## src/rtl/fifo_pkg.sv

```systemverilog
`default_nettype none
// +--------------------------------------------------------------------+
// | fifo_pkg : shared defaults and fill-state encoding for the FIFO     |
// | Rev 1.0                                                             |
// +--------------------------------------------------------------------+
package fifo_pkg;

   localparam int c_data_width_def = 10;
   localparam int c_addr_width_def = 3;

   typedef enum logic [1:0] {
      EMPTY   = 2'd0,
      PARTIAL = 2'd1,
      FULL    = 2'd2
   } fill_state_t;

endpackage : fifo_pkg
`default_nettype wire

```

## src/rtl/fifo_mem.sv

```systemverilog
`default_nettype none
// +--------------------------------------------------------------------+
// | fifo_mem : DEPTH x DATA_WIDTH dual-port RAM, sync write/async read  |
// | Rev 1.0                                                             |
// +--------------------------------------------------------------------+
module fifo_mem
   import fifo_pkg::*;
#(
   parameter int DATA_WIDTH = c_data_width_def,
   parameter int ADDR_WIDTH = c_addr_width_def
) (
   input  logic                  clk,
   input  logic                  wr_en,
   input  logic [ADDR_WIDTH-1:0] wr_addr,
   input  logic [DATA_WIDTH-1:0] wr_data,
   input  logic [ADDR_WIDTH-1:0] rd_addr,
   output logic [DATA_WIDTH-1:0] rd_data
);

   localparam int c_depth = 2 ** ADDR_WIDTH;

   logic [DATA_WIDTH-1:0] r_mem [0:c_depth-1];

   // Contents are never reset; the pointers decide what is valid.
   always_ff @(posedge clk) begin
      if (wr_en) begin
         r_mem[wr_addr] <= wr_data;
      end
   end

   assign rd_data = r_mem[rd_addr];

endmodule : fifo_mem
`default_nettype wire

```

## src/rtl/fifo_flow_ctrl.sv

```systemverilog
`default_nettype none
// +--------------------------------------------------------------------+
// | fifo_flow_ctrl : synchronous FIFO with occupancy, thresholds and    |
// |                  sticky overflow/underflow flags                    |
// | Rev 1.0                                                             |
// +--------------------------------------------------------------------+
module fifo_flow_ctrl
   import fifo_pkg::*;
#(
   parameter int DATA_WIDTH = c_data_width_def,
   parameter int ADDR_WIDTH = c_addr_width_def
) (
   input  logic                  clk,
   input  logic                  reset,
   input  logic                  push,
   input  logic                  pop,
   input  logic [DATA_WIDTH-1:0] data_in,
   input  logic [ADDR_WIDTH:0]   thr_af,
   input  logic [ADDR_WIDTH:0]   thr_ae,
   output logic [DATA_WIDTH-1:0] data_out,
   output logic                  valid_out,
   output logic [ADDR_WIDTH:0]   count,
   output logic                  full,
   output logic                  empty,
   output logic                  almost_full,
   output logic                  almost_empty,
   output logic                  overflow_err,
   output logic                  underflow_err
);

   localparam logic [ADDR_WIDTH:0] c_depth = {1'b1, {ADDR_WIDTH{1'b0}}};

   logic [ADDR_WIDTH-1:0] r_wr_ptr;
   logic [ADDR_WIDTH-1:0] r_rd_ptr;
   logic [ADDR_WIDTH:0]   r_count;
   logic [ADDR_WIDTH:0]   w_count_nxt;
   logic [DATA_WIDTH-1:0] r_data_out;
   logic [DATA_WIDTH-1:0] w_rd_data;
   logic                  r_valid;
   logic                  r_ovf;
   logic                  r_unf;
   logic                  w_full;
   logic                  w_empty;
   logic                  w_push_acc;
   logic                  w_pop_acc;
   fill_state_t           r_state;
   fill_state_t           w_state_nxt;

   // A full FIFO still accepts a push when a pop frees a slot on the same edge.
   assign w_push_acc = push && (!w_full || pop);
   assign w_pop_acc  = pop && !w_empty;

   fifo_mem #(
      .DATA_WIDTH (DATA_WIDTH),
      .ADDR_WIDTH (ADDR_WIDTH)
   ) u_mem (
      .clk     (clk),
      .wr_en   (w_push_acc),
      .wr_addr (r_wr_ptr),
      .wr_data (data_in),
      .rd_addr (r_rd_ptr),
      .rd_data (w_rd_data)
   );

   always_comb begin
      w_count_nxt = r_count;
      if (w_push_acc && !w_pop_acc) begin
         w_count_nxt = r_count + 1'b1;
      end else if (!w_push_acc && w_pop_acc) begin
         w_count_nxt = r_count - 1'b1;
      end
   end

   always_comb begin
      w_state_nxt = r_state;
      case (r_state)
         EMPTY: begin
            if (w_push_acc) begin
               w_state_nxt = (w_count_nxt == c_depth) ? FULL : PARTIAL;
            end
         end
         PARTIAL: begin
            if (w_count_nxt == c_depth) begin
               w_state_nxt = FULL;
            end else if (w_count_nxt == '0) begin
               w_state_nxt = EMPTY;
            end
         end
         FULL: begin
            if (w_pop_acc && !w_push_acc) begin
               w_state_nxt = (w_count_nxt == '0) ? EMPTY : PARTIAL;
            end
         end
         default: w_state_nxt = EMPTY;
      endcase
   end

   always_ff @(posedge clk) begin
      if (!reset) begin
         r_state    <= EMPTY;
         r_wr_ptr   <= '0;
         r_rd_ptr   <= '0;
         r_count    <= '0;
         r_data_out <= '0;
         r_valid    <= 1'b0;
         r_ovf      <= 1'b0;
         r_unf      <= 1'b0;
      end else begin
         r_state <= w_state_nxt;
         r_count <= w_count_nxt;
         r_valid <= w_pop_acc;
         if (w_push_acc) begin
            r_wr_ptr <= r_wr_ptr + 1'b1;
         end
         if (w_pop_acc) begin
            r_rd_ptr   <= r_rd_ptr + 1'b1;
            r_data_out <= w_rd_data;
         end
         if (push && w_full && !pop) begin
            r_ovf <= 1'b1;
         end
         if (pop && w_empty) begin
            r_unf <= 1'b1;
         end
      end
   end

   assign w_full        = (r_state == FULL);
   assign w_empty       = (r_state == EMPTY);
   assign full          = w_full;
   assign empty         = w_empty;
   assign count         = r_count;
   assign data_out      = r_data_out;
   assign valid_out     = r_valid;
   assign overflow_err  = r_ovf;
   assign underflow_err = r_unf;
   assign almost_full   = (r_count >= thr_af);
   assign almost_empty  = (r_count <= thr_ae);

endmodule : fifo_flow_ctrl
`default_nettype wire

```

## config.mk

```make
export PLATFORM = asap7
export DESIGN_NAME = fifo_flow_ctrl
export DESIGN_NICKNAME = d
export VERILOG_FILES = /design/src/rtl/fifo_pkg.sv /design/src/rtl/fifo_mem.sv /design/src/rtl/fifo_flow_ctrl.sv
export SDC_FILE = /design/constraint.sdc
export NUM_CORES = 1
export LEC_CHECK = 0
export ABC_AREA = 0
export BUFFER_PORTS_ARGS = -buffer_cell BUFx3_ASAP7_75t_R
export CORE_MARGIN = 1.5
export CORE_UTILIZATION = 42
export CORNER = BC
export DETAILED_ROUTE_END_ITERATION = 12
export GPL_TIMING_DRIVEN = 0
export PLACE_DENSITY = 0.67
export SKIP_CTS_REPAIR_TIMING = 1
export SYNTH_ARGS = -nofsm -noshare
export SYNTH_HDL_FRONTEND = slang
export SYNTH_HIERARCHICAL = 1
export SYNTH_MINIMUM_KEEP_SIZE = 0
export SYNTH_SLANG_ARGS = --single-unit
```

## constraint.sdc

```tcl
# times in ps, capacitances in fF
create_clock -name clk -period 240 [get_ports clk]
set_input_delay 36 -clock clk [delete_from_list [all_inputs] [get_ports clk]]
set_output_delay 36 -clock clk [all_outputs]
set_load 2 [all_outputs]
```

; ---- Word level (Yosys, flattened, before mapping)
; Memories as Yosys holds them, arrays and structs flattened. A register that Yosys moved wholly into a read port is not among the register bits.
; Cells that the tools add are included.
; W data, S select, Z words.
[word_totals]
reg_bits = 15
output_inout_bits = 21
mem_bits_rw = 80
mem_count = 1
wordCells = 48
[memory_table]
columns = memory, words, word_bits, read_ports, rd_ports_with_merged_regs, wr, line
row1 = u_mem.r_mem, 8, 10, 1, 1, 1, fifo_mem.sv:22  ; logic [DATA_WIDTH-1:0] r_mem [0:c_depth-1];
[op_classes]
n_eq_ne = 6
n_reduce_logical = 17
addsub = 4
n_mux = 11
order_cmp = 2
[ops]
columns = cell, n
row1 = $mux W2, 5
row2 = $mux W4, 2
row3 = $logic_and A1 B1 Y1, 7
row4 = $add A3 B1 Y3 const B, 2
row5 = $logic_not A1 Y1, 6
row6 = $pmux W2 S3, 1
row7 = $add A4 B1 Y4 const B, 1
row8 = $eq A4 B4 Y1 const B, 1
row9 = $ge A4 B4 Y1, 1
row10 = $le A4 B4 Y1, 1
row11 = $logic_not A4 Y1, 1
row12 = $ne A2 B1 Y1 const B, 2
row13 = $sub A4 B1 Y4 const B, 1
row14 = $mux W1, 3
row15 = $ne A3 B3 Y1 const B, 1
row16 = $reduce_and A3 Y1, 1
row17 = $eq A2 B1 Y1 const B, 1
row18 = $eq A2 B2 Y1 const B, 1
row19 = $logic_not A2 Y1, 1
row20 = $logic_or A1 B1 Y1, 1

; ---- Logic depth before layout (Yosys ltp)
; Gate-level depths: netlist of run 1.
[depth]
depth_word = 12
ltp_mapped = 9
mapped_depth_nobuf = 8

; ---- By module
; Netlist of run 1, hierarchy kept.
[modules_own_cells]
columns = module, area_per_inst_um2, seq_area_each_um2, instances, cells_each
row1 = fifo_mem, 52.430, 23.328, 1, 413
row2 = fifo_flow_ctrl, 20.762, 7.290, 1, 173

; ---- Worst setup path before layout of run 1
; Ideal clock, no wire load.
[synth_path]
path_kind = register to register
start = reg r_state[0]
end = mem u_mem/r_mem[2][0] (netlist name)
setup_ps = 15.1
path_stages_with_launch = 10
t_required_ps = 224.9
n_path_buf = 1
t_arrival_ps = 215.4
path_slack_ps = 9.5
path_cell_list = DFFHQNx1 INVx1 OR3x1 NAND2x1 INVx1 INVx1 OR4x1 BUFx3 NAND2x1 OA21x2
[synth_via]
elab_chain_len = 6
[synth_lines]
columns = element, line
row1 = start: declaration, fifo_flow_ctrl.sv:46  ; fill_state_t r_state;
row2 = start signal: assignment, fifo_flow_ctrl.sv:109  ; r_state <= w_state_nxt;
row3 = $eq A2 B2 Y1, fifo_flow_ctrl.sv:128  ; assign w_full = (r_state == FULL);
row4 = $logic_not A1 Y1, fifo_flow_ctrl.sv:50  ; assign w_push_acc = push && (!w_full || pop);
row5 = $logic_or A1 B1 Y1, fifo_flow_ctrl.sv:50
row6 = $logic_and A1 B1 Y1, fifo_flow_ctrl.sv:50
row7 = net w_push_acc, fifo_flow_ctrl.sv:44  ; logic w_push_acc;
row8 = $mux W1, fifo_mem.sv:26  ; if (wr_en) begin
row9 = $mux W1 (implied by the code), fifo_mem.sv:27  ; r_mem[wr_addr] <= wr_data;
row10 = end: declaration, fifo_mem.sv:22
; The timed path passes the listed nets, and every way through them passes these cells.

; ---- Worst setup path in the final report of run 1
[layout_path]
start = reg r_count[0] (netlist: count[0])
end = out almost_full
[layout_via]
elab_chain_len = 1
[layout_lines]
columns = element, line
row1 = start: declaration, fifo_flow_ctrl.sv:35  ; logic [ADDR_WIDTH:0] r_count;
row2 = start signal: assignment, fifo_flow_ctrl.sv:110  ; r_count <= w_count_nxt;
row3 = $ge A4 B4 Y1, fifo_flow_ctrl.sv:137  ; assign almost_full = (r_count >= thr_af);
row4 = end: declaration, fifo_flow_ctrl.sv:25  ; output logic almost_full,
; Every way passes these cells.

==> flow_results.org, run 1 <==
** Status
- Outcome :: finished, final reports clean

** Logic synthesis
- Yosys warns :: 33
- Synthesized-area fraction occupied by ao, oa, aoi and oai cells :: roughly 22%
- After synthesis, the largest family of logic cells by area is simple AND/OR/NAND/NOR gates.
- Cells after Synth :: roughly 600
- Of the total synthesized cell area, the portion taken by AND, OR, NAND and NOR gates is approximately 24%.
- Synthesized Nets :: between 600 and 700
- Synthesis instantiated 28 different standard cells from the library.
- Of the total synthesized cell area, the portion taken by XOR and XNOR cells is between 1.5 and 2%.
- Area of the mapped netlist :: 73.2 um^2
- Arithmetic-cell share of the synthesized area counting full adders, half adders and majority gates :: around 1.1%
- In this run the mean area of a mapped cell was approximately 0.12 um^2.
- Sequential share of the synthesized area :: a little over two fifths
- Synthesis inferred approximately 110 register bits.

** Detailed routing
- DRC viols :: 0
- The final route contains ~5200 vias.
- The first detailed-routing pass ran for 4 iterations.
- Avg WL per Cell :: 2.09 um
- The detail route stage leaves a number of antenna-violating nets equal to 0.
- Iteration-0 DRC Markers :: 84
- In the routed layout, each cell is associated on average with a via count of 6.97.
- Aggregate routed wire length :: approximately 1500 um

** Pwr
- Max VDD drop :: 5.55 mV
- Combinational logic is responsible for a little under a third of the overall power.
- Pwr Total :: 2.03 mW
- Net switching power figure :: 0.589 mW
- Summed over all cells, the static leakage comes to 55.2 nW.
- Internal power of the cells :: between 1 and 1.5 mW
- For this design the ratio of total power to cell area is roughly 25000 mW/mm^2.
- Net switching is approximately 29% of the power.
- Sequential cells account for around half of the total power.
- The clock network is responsible for between 20 and 25% of the overall power.

** Setup path
- The worst setup path is launched from a register.
- Data on the critical path arrives at its endpoint at about 200 ps.
- Chain of cells forming the critical path :: BUFx6f -> AND2x4 -> MAJx2 -> MAJx2 -> MAJx2 -> INVx2 -> BUFx3
- STA classifies the critical path endpoint as a primary output.
- Largest stage delay, worst path :: approximately 44 ps
- The critical path in this run is classified as register to primary output.
- For the worst setup path, the data required time is around 200 ps.
- Crit path launch :: count[0]
- By instance count, the cell type seen most on the critical path is MAJx2_ASAP7_75t_R.
- In this run the worst setup path terminates at almost_full.
- R2r worst-path depth :: 8
- Source of the worst register-to-register timing path :: r_state[0]
- Slowest stage cell on the critical path :: DFFHQNx1_ASAP7_75t_R
- In this run the critical register-to-register path is captured at r_state[1].
- Top fanout value on the critical path :: 4
- Across all register-to-register paths, the minimum setup slack is between 6 and 7 ps.

** Final layout
- The library cells used most frequently in the layout, excluding fill and tap cells, are DFFHQNx1_ASAP7_75t_R (104), NAND2x1_ASAP7_75t_R (74), INVx1_ASAP7_75t_R (73).
- Leaving out fill and tap cells, the most frequent cell in the layout is DFFHQNx1_ASAP7_75t_R.
- For this run, the number of standard cells in the final layout without fillers is 740.
- Share of cells above drive strength 1 :: between 30% and 40%
- The repair_antennas step left the layout with diodes totalling 0.
- At the end of the flow, the number of nets in the layout was between 600 and 700.
- Area Growth Syn to Fin :: 12.1%
- Utilization after layout :: 48.0%

** Global routing
- Global-route M3 utilization :: between 10% and 20%
- Entering global routing, the biggest net connects 16 pins.
- The first global-routing pass estimated approximately 2400 um of wire.
- Via count of the first global-routing pass :: 4605
- Overflow left after global routing :: 0
- GR M2 Demand/Resource :: between 10% and 20%
- Global routing usage summed across all routing layers :: under 10%
- The layer flagged by global routing as most heavily used is M2.
- Fraction of M4 tracks used by global routing :: 2.26%

** Die
- The die is approximately 16 um wide.
- Core box area :: 171 um^2
- Starting utilization of the core area :: a little over two fifths
- Io pins :: 43
- # rows :: 48
- In this run the vertical extent of the chip is between 15 and 20 um.
- The die covers 262 um^2.

** STA
- Headroom to the max-slew limit came out at ~84%.
- Derived from the worst setup path, the maximum achievable clock frequency is 4210 MHz.
- The final count of hold timing violations came to 0.
- On the final layout, the worst clock skew is 4.00 ps.
- Final critical-path required period :: roughly 240 ps
- Setup repair after global routing could not meet its margin everywhere.
- Slew at the pin closest to its max-slew limit :: 49.7 ps
- In the finished design, the share of the clock period the worst path needs comes to between 90% and 100%.
- Number of failing setup endpoints in the final timing report :: 0
- The count of pins over their slew limit is 0.
- In the final timing run, aggregate negative setup slack is 0 ps.

** Clocking
- At the later pin of the worst-skew pair, clock insertion delay measures roughly 50 ps.
- Clock tree synthesis found a total of between 100 and 150 sinks.
- In this run the deepest clock path goes through 2 buffers.
- The root buffer cell chosen for the clock tree is BUFx4_ASAP7_75t_R.
- Number of levels in the clock H-tree :: 3
- In this run, CTS created clock tree buffers numbering 9.
- Clock tree from TritonCTS :: done
- Clock-pin transition on the worst setup and hold timing paths :: ~21 ps

** Run
- Count of maximum capacitance violations :: 0

** Placement
- The number of placed instances, taps included, is approximately 720.
- Input and output buffers added on the ports amount to 42.
- The wire-length estimate of the detail-placed layout is 1110 um.
- Final weighted congestion in routability-driven placement :: a little under 0.6

** Min path
- Worst hold-check path type :: input port to register
- In this run the most critical hold path is launched from data_in[3].
synth_stat cells (all sizes together):
cell | number | area (um^2)
OA21 | 34 | 3.47
XNOR2 | 8 | 1.28
OR5 | 1 | 0.117
INV | 77 | 3.41
NAND2 | 75 | 6.62
NOR3 | 1 | 0.160
AND3 | 8 | 0.700
OA211 | 53 | 6.18
AND4 | 5 | 0.510
OR4 | 19 | 1.94
AO21 | 66 | 5.77
OR3 | 9 | 0.787
MAJ | 6 | 0.787
XOR2 | 1 | 0.160
DFFHQN | 105 | 30.6
NAND3 | 2 | 0.321
OAI21 | 2 | 0.233
AO221 | 2 | 0.292
NOR2 | 56 | 4.90
AND2 | 16 | 1.40
BUF | 36 | 3.09
AND5 | 1 | 0.117
AO32 | 2 | 0.233
OR2 | 1 | 0.0875
power by group through the flow:
stage                     Clock (mW)  Sequential [mW]  Combinational, mW
final                          0.415             1.01              0.611
after global routing           0.434             1.02              0.638
after CTS                      0.420             1.01              0.598
after detailed placement           0             1.04              0.595
after global placement             0             1.03              0.590
after floorplan                    0             1.03              0.501
routing by layer:
layer | up-vias | wire length, um
M1 | 2057 | -
M2 | 2781 | 664
M3 | 285 | 714
M4 | 34 | 138
M5 | 0 | 26
M6 | 0 | 0
M7 | - | 0
critical path, delay by kind of cell, from the launching register on:
family | cells | cell delay, ps
buffers and inverters | 3 | 35
adder cells (fa/ha/maj) | 3 | 59
flip-flops | 1 | 44
AND/OR/NAND/NOR | 1 | 14
sequential cells by signal, indices dropped and copies added, names as in the netlist:
name,count
u_mem/r_mem,80
r_state,2
valid_out,1
data_out,10
overflow_err,1
r_wr_ptr,3
r_rd_ptr,3
underflow_err,1
count,4
layout make-up:
type	count	area, um^2
Clock buffer	12	1.82
Timing Repair Buffer	45	3.94
Inverter	77	3.46
Multi-Input combinational cell	368	36.1
Sequential cell	105	30.6
Buffer	36	3.18
Tap cell	96	2.80
Clock inverter	1	0.0729
Fill cell	879	88.7
how the worst min path moves through the flow:
stage | end | slack [ps] | cells past startpoint
after floorplan | u_mem/r_mem[0][0] | 40 | 1
after global placement | u_mem/r_mem[2][8] | 45 | 2
after detailed placement | u_mem/r_mem[2][8] | 45 | 2
after CTS | u_mem/r_mem[3][8] | 4 | 2
after global routing | u_mem/r_mem[1][6] | 3 | 2
final | u_mem/r_mem[0][3] | 6 | 2
kinds of logic (layout without fill, tap and decap cells):
group | count (synthesis) | after routing
AO/OA/AOI/OAI | 159 | 159
XOR/XNOR | 9 | 9
adder cells (fa/ha/maj) | 6 | 6
buffers and inverters | 113 | 171
flip-flops | 105 | 105
AND/OR/NAND/NOR | 194 | 194
stage by stage:
step	setup WS (ps)	area (um^2)	hold slack [ps]
final	2.38	82.0	5.63
after global routing	-4.51	82.0	2.69
after CTS	-16.8	81.6	3.74
after detailed placement	-19.0	79.7	44.7
after global placement	-17.8	79.7	45.0
after floorplan	9.54	73.2	39.6
(Power assumes the default switching activity.)
==> run 2, diff against run 1 <==
--- a/config.mk
+++ b/config.mk
@@ -16,6 +16,4 @@
 export SKIP_CTS_REPAIR_TIMING = 1
 export SYNTH_ARGS = -nofsm -noshare
 export SYNTH_HDL_FRONTEND = slang
-export SYNTH_HIERARCHICAL = 1
-export SYNTH_MINIMUM_KEEP_SIZE = 0
 export SYNTH_SLANG_ARGS = --single-unit
==> run 2 against run 1 <==
- synthesized cell count is 1.0% lower
- core utilization increased by 0.060 points
- clock power increased by 14%
- highest routed layer unchanged
- largest cell class unchanged
- clock skew is essentially flat
- first-iteration DRC count rose by 33%
- register-to-register slack improved by 18 ps
- setup slack better by 5.2 ps
- design area rose by 0.12%
- critical path depth down 1
- largest power group unchanged
- non-clock buffer count rose by 4
- maximum frequency grew 2.2%
- critical endpoint is now almost_empty
==> flow_results.org, run 2 <==
** Status
- Outcome :: finished, final reports clean

** STA
- Measured against its own limit, the worst slew margin works out to 84.5%.
- After layout, the minimum clock period comes to 232 ps.
- Final number of hold-violating endpoints :: 0
- Fin Clk Skew :: between 4 and 5 ps
- Timing would allow up to roughly 4300 MHz.
- Setup violations remaining at the end of the flow were counted as 0.
- Slew at the pin closest to its max-slew limit :: approximately 50 ps
- Tcrit/Tclk final :: 96.9%
- Setup repair after global routing missed its margin :: no
- The count of pins over their slew limit is 0.

** Setup path
- At the worst endpoint, the required time is 204 ps.
- Among all stages on the critical path, the largest delay is contributed by DFFHQNx1_ASAP7_75t_R.
- Setup crit end kind :: primary output
- Setup slack of the worst register-to-register path :: 24 ps
- Data arrives at the worst endpoint at 196 ps.
- Largest stage delay, worst path :: 37 ps
- Category of the most critical setup path :: register to primary output
- Among cell families on the critical path, the largest total delay comes from adder cells.
- STA classifies the critical path startpoint as a register.
- WP buf/inv :: 2
- The signal on the critical path passes through BUFx3 -> OR2x2 -> MAJx2 -> MAJx2 -> MAJx2 -> BUFx3.
- Top fanout value on the critical path :: 5
- Critical path's most frequent cell :: MAJx2_ASAP7_75t_R

** Logic synthesis
- For this run, the leading register cell type out of synthesis is DFFHQNx1_ASAP7_75t_R.
- Summed over all instances, the cell type with the most area after synthesis is DFFHQNx1_ASAP7_75t_R.
- The share of the Yosys chip area taken by registers is about two fifths.
- Yosys warns :: 1
- After synthesis, the mean cell area works out to roughly 0.13 um^2.
- In the synthesized netlist, the number of instances is 580.
- Top cell types by occurrence after synthesis :: DFFHQNx1_ASAP7_75t_R (105), NAND2x1_ASAP7_75t_R (76), OA21x2_ASAP7_75t_R (58)
- Synth unique cells :: 32
- The share of synthesized area in the top cell type comes to between 40% and 50%.
- In this run, synthesis produced a sequential element count of around 110.
- Yosys instantiated no cell more often than DFFHQNx1_ASAP7_75t_R.
- Synthesized Nets :: 602
- Of all flip-flops after synthesis, the portion carrying an async set or reset was 0%.
- By area the synthesized netlist is led by DFFHQNx1_ASAP7_75t_R (42%), NAND2x1_ASAP7_75t_R (9.1%), OA21x2_ASAP7_75t_R (8.1%).
- Summing every instance area after synthesis gives roughly 73 um^2.

** Clocking
- The cell sitting at the root of the clock tree is a BUFx4_ASAP7_75t_R.
- Inserted Clock Buffers :: 9
- The later pin in the worst-skew pair is clocked with a latency of 51 ps.
- TritonCTS built the clock tree.
- After clock tree synthesis, the clock-pin slew on the worst setup and hold paths is around 22 ps.
- The clock passes through at most 2 buffers.
- Counting every sink on the clock net gives about 110.
- CTS built an H-tree with a depth of 3.

** Global routing
- Via count of the first global-routing pass :: 4576
- In the global route stage, overall resource usage came out at ~7.0%.
- Overflow left after global routing :: 0
- Wire length of the first global-routing pass :: about 2300 um
- Entering global routing, the biggest net connects 18 pins.

** Detailed routing
- DR WL M3 :: between 600 and 700 um
- Wires add up to 1520 um.
- Iteration-0 DRC Markers :: 112
- In this run the remaining antenna-violating nets after routing total 0.
- DR pass1 iterations :: 4
- Summing over every cut layer, the via total after detailed routing is 4994.
- Avg WL per Cell :: between 2 and 2.5 um
- Number of vias per cell :: around 6.8
- The routed design uses 132 um of M4 wire.
- After detailed routing, the number of remaining DRC violations is 0.
- In the final routing, the length of wire on M2 measures about 700 um.

** Pwr
- The analysis attributes to cell leakage a power of ~55 nW.
- Pwr Total :: approximately 2.1 mW
- For this design the ratio of total power to cell area is 25800 mW/mm^2.
- Across the VDD grid, the largest voltage drop is 5.79 mV.

** Final layout
- Area Growth Syn to Fin :: 12.3%
- The filler cells instantiated in the layout total about 860.
- The finished layout holds ~740 standard cells, fillers aside.
- Share of cells above drive strength 1 :: between 30% and 40%
- Final layout net count :: around 660
- Top library cells by usage in the layout, fill and taps aside :: DFFHQNx1_ASAP7_75t_R (105), NAND2x1_ASAP7_75t_R (76), OA21x2_ASAP7_75t_R (58)
- More flip-flops sit in one register than any other, and that register is u_mem.r_mem.
- The library cell used most frequently in the layout, excluding fill and tap cells, is DFFHQNx1_ASAP7_75t_R.
- Ant diodes :: 0
- The register with the most flip-flops in the layout has 80 of them.

** Placement
- Port Buffers :: a little over 40
- At the end of routability-driven placement, the weighted congestion stood at roughly 0.56.
- Dpl cells :: between 700 and 800
- HPWL Detailed :: approximately 1100 um

** Die
- Io pins :: 43
- The die is between 15 and 20 um wide.
- From bottom edge to top edge, the die measures approximately 16 um.
- The initial utilization of the core area, before any placement, comes to between 40% and 50%.
- The floorplan has 48 rows.
- The floorplan step defined a die boundary enclosing roughly 260 um^2.
- Core box area :: between 150 and 200 um^2

** Run
- Max-cap violations in this run came to 0.

** Min path
- Worst hold-check path type :: input port to register
## run 2: worst paths after layout
kind,from,endpoint,depth (start not counted)
worst min-delay path,pop,valid_out,2
worst min register to register,u_mem.r_mem[2][8],u_mem.r_mem[2][8],2
worst max register to register,r_state[0],u_mem.r_mem[7][3],6
worst max-delay path,count[0],almost_empty,6
## run 2: through the flow
stage	utilization, %	TNS, ps	cell area (um^2)	hold slack [ps]	setup slack (ps)
finish	48.1	0	82.1	3.90	7.56
global route	48.1	0	82.1	1.03	0.791
global placement	46.6	0	79.5	44.7	26.3
CTS	48.0	-3.37	81.9	-2.04	-3.37
floorplan	-	0	73.2	35.5	38.6
detailed placement	46.6	0	79.5	44.6	24.8
## run 2: kinds of logic (layout without fill, tap and decap cells)
family,count (synthesis),in the layout,share of synthesized area (%)
AND/OR/NAND/NOR,191,191,23.2
adder cells (fa/ha/maj),6,6,1.08
flip-flops,105,105,41.8
AO/OA/AOI/OAI,171,171,24.3
buffers and inverters,100,159,8.03
XOR/XNOR,7,7,1.53
## run 2: per-layer routing
metal | GRT usage, % | share of wire, % | vias up
M1 | - | - | 2017
M2 | 18.3 | 46 | 2685
M3 | 12.5 | 43 | 268
M4 | 1.71 | 8.7 | 24
M5 | 1.77 | 1.6 | 0
M6 | 0 | 0 | 0
M7 | 0 | 0 | -
## run 2: layout make-up
cell class              count  area [um^2]  share of cell area [%]
plain buffers              42         3.27                    3.98
clock buffers              13         2.06                    2.50
clock inverters             3        0.292                   0.355
inverters                  58         2.62                    3.20
multi-input cells         375         36.7                    44.7
flip-flops and latches    105         30.6                    37.3
well taps                  96         2.80                    3.41
repair buffers             43         3.75                    4.56
## run 2: power by group
part,leakage (nW),internal [mW],switching [mW],total (mW)
clock,2.05,0.239,0.232,0.472
sequential,15.3,0.885,0.0965,0.981
combinational,37.5,0.386,0.279,0.665
total,54.8,1.51,0.608,2.12
==> run 3, diff against run 2 <==
--- a/config.mk
+++ b/config.mk
@@ -13,6 +13,7 @@
 export DETAILED_ROUTE_END_ITERATION = 12
 export GPL_TIMING_DRIVEN = 0
 export PLACE_DENSITY = 0.67
+export REMOVE_ABC_BUFFERS = 1
 export SKIP_CTS_REPAIR_TIMING = 1
 export SYNTH_ARGS = -nofsm -noshare
 export SYNTH_HDL_FRONTEND = slang
==> run 3 against run 2 <==
- final cell count decreased by 5.6%
- count of clock-buffer cells in the layout rose by 1
- critical endpoint is now data_out[5]
- setup slack got worse by 1.5 ps
- highest routed layer unchanged
- sequential power is essentially flat
- largest power group unchanged
- sequential share of layout area up 1.7 points
- clock skew is 0.14 ps lower
- routed wire length shrank 9.3%
- non-clock buffer count is 39 lower
==> flow_results.org, run 3 (synthesis gave the netlist of run 2 again) <==
** Final layout
- Once layout is complete, the utilization of the core stands at approximately 46%.
- Fill cells :: 842
- Registers take ~31 um^2.
- The repair_antennas step left the layout with diodes totalling 0.
- The finished layout holds about 700 standard cells, fillers aside.
- Area Growth Syn to Fin :: 7.51%
- For this run, the post-layout net count is 617.
- Max FFs per register :: 80
- The register with the most flip-flops in the final layout is u_mem.r_mem.
- Leading cell type in the layout, fill and taps excluded :: DFFHQNx1_ASAP7_75t_R
- In the final layout, the multi-input gates occupy between 30 and 40 um^2.
- Share of cells above drive strength 1 :: between 30% and 40%
- In the layout the commonest cells are DFFHQNx1_ASAP7_75t_R (102), NAND2x1_ASAP7_75t_R (76), OA21x2_ASAP7_75t_R (58).

** Setup path
- WP buf/inv :: 2
- The setup path with the least slack is of type register to register.
- The endpoint identified for the worst register-to-register timing path is data_out[5].
- Along the worst path, the maximum fanout reaches 33.
- Setup slack of the worst register-to-register path :: 6 ps
- The worst setup path is launched from a register.
- CP Data Arrival Time :: between 200 and 300 ps
- Measured in cells, the most critical reg-to-reg path has a length of 6.
- In this design, the stage delay of the slowest critical-path cell is around 80 ps.
- The slowest stage of the critical path belongs to the cell DFFHQNx3_ASAP7_75t_R.
- Category of cells accounting for the largest share of critical-path delay :: flip-flops
- Chain of cells forming the critical path :: BUFx16f -> INVx1 -> AO21x1 -> OAI21x1 -> OA211x2 -> OA21x2
- WP data required :: 286 ps
- The worst setup path is captured at a register.
- Source of the worst register-to-register timing path :: r_rd_ptr[0]

** Global routing
- Via count of the first global-routing pass :: 4354
- Entering global routing, the biggest net connects 42 pins.
- Overflow left after global routing :: 0
- Global routing usage summed across all routing layers :: 6.28%
- Wire length of the first global-routing pass :: approximately 2100 um

** STA
- Hold Slack :: between 4 and 5 ps
- Static timing analysis puts the maximum clock frequency at 4280 MHz.
- Final critical-path required period :: roughly 230 ps
- Fin Clk Skew :: 3.90 ps
- Number of failing setup endpoints in the final timing report :: 0
- Slew at the pin closest to its max-slew limit :: ~170 ps
- Relative max-transition margin :: 45.5%
- Pins Over Slew Limit :: 0
- The worst path uses approximately 100% of the clock period.
- Setup repair after global routing left no endpoint under its margin.
- The final count of hold timing violations came to 0.

** Detailed routing
- Iteration-0 DRC Markers :: ~110
- Aggregate routed wire length :: between 1000 and 1500 um
- Using the TritonRoute via totals, the vias-per-cell ratio works out to between 6 and 7.
- The pre-antenna-repair detailed-routing pass consisted of 3 iterations.
- In this run the remaining antenna-violating nets after routing total 0.
- The final route contains approximately 4700 vias.
- After detailed routing, the average wire length per cell comes to ~2 um.
- DRC viols :: 0

** Pwr
- The design draws between 1.5 and 2 mW.
- Leakage Power :: around 51 nW
- Max VDD drop :: 4.93 mV
- Power density of the placed cells :: between 20000 and 25000 mW/mm^2
- For this design the total switching power over the nets is between 0.5 and 0.6 mW.
- The internal portion of the total power is around 1.4 mW.
- Portion of total power attributed to sequential cells :: around 50%
- Share of total power in the clock network :: between 10% and 20%
- Share of total power consumed by net switching :: between 20% and 30%
- In this run, the combinational gates consume a little under a third of the power.

** Min path
- The path with the worst hold slack has its endpoint at u_mem.r_mem[0][1].
- Worst Hold Path Cells :: 2
- The worst hold path begins at data_in[1].
- The min-delay analysis places its worst path in the category input port to register.

** Die
- In this run the count of I/O pins placed on the die edge is 43.
- For this configuration, the core starts out at a cell density of a little over two fifths.
- X dimension of the die :: 16.2 um
- Die Outline Area :: 262 um^2
- The region available for standard cell placement spans ~170 um^2.
- Die H :: between 15 and 20 um
- The floorplan has 48 rows.

** Placement
- Final weighted congestion in routability-driven placement :: approximately 0.53
- Including well taps, the total number of placed cells is a little under 700.
- Summed over all nets, the half-perimeter wirelength after detailed placement is 846 um.
- Port Buffers :: 42

** Clocking
- Buffers from clock root to sink, at most :: 2
- In this run the number of H-tree levels came out at 3.
- The number of clock buffers added by TritonCTS is 9.
- Worst skew pair latency :: about 49 ps
- TritonCTS built the clock tree.
- Sink Count :: ~110
- After clock tree synthesis, the clock-pin slew on the worst setup and hold paths is 21 ps.
- Clock tree synthesis selected as its root buffer the cell BUFx4_ASAP7_75t_R.

** Run
- The tool flagged a number of max-cap violations equal to 0.

** Status
- The run finished with clean final reports.
[run 3: power by group through the flow]
stage	sequential [mW]	combinational (mW)	clock [mW]
2_1_floorplan	1.03	0.513	0
3_3_place_gp	1.05	0.593	0
3_5_place_dp	1.04	0.606	0
4_1_cts	1.01	0.609	0.345
5_1_grt	1.01	0.648	0.362
6_report	1.00	0.619	0.341
[run 3: layout make-up]
type / count / area share (%)
Clock buffer: 14 / 1.84
Inverter: 58 / 3.35
Multi-Input combinational cell: 375 / 46.8
Sequential cell: 105 / 39.0
Tap cell: 96 / 3.56
Timing Repair Buffer: 46 / 5.47
[run 3: worst max-delay path by stage]
stage	slack [ps]	startpoint	cells past startpoint	to
floorplan	-103	r_rd_ptr[0]	5	data_out[0]
global placement	-171	r_rd_ptr[0]	5	data_out[2]
detailed placement	-65	r_rd_ptr[1]	5	data_out[2]
CTS	-65	r_rd_ptr[1]	5	data_out[5]
global route	0.8	count[1]	5	almost_full
finish	6	r_rd_ptr[0]	6	data_out[5]
[run 3: per-layer routing]
metal / global-route usage (%) / wire length (um) / vias up
M7: 0 / 0 / -
M6: 0 / 0 / 0
M5: 1.88 / 30 / 0
M4: 1.49 / 93 / 25
M3: 12.2 / 648 / 181
M2: 15.0 / 601 / 2536
M1: - / - / 1937
[run 3: metrics by stage]
step                setup slack, ps  cell area, um^2  TNS, ps
finish                         6.09             78.7        0
global route                  0.818             78.7        0
CTS                           -65.3             78.2     -948
detailed placement            -65.2             76.7    -1038
global placement               -171             76.4    -2269
floorplan                      -103             69.9    -1163
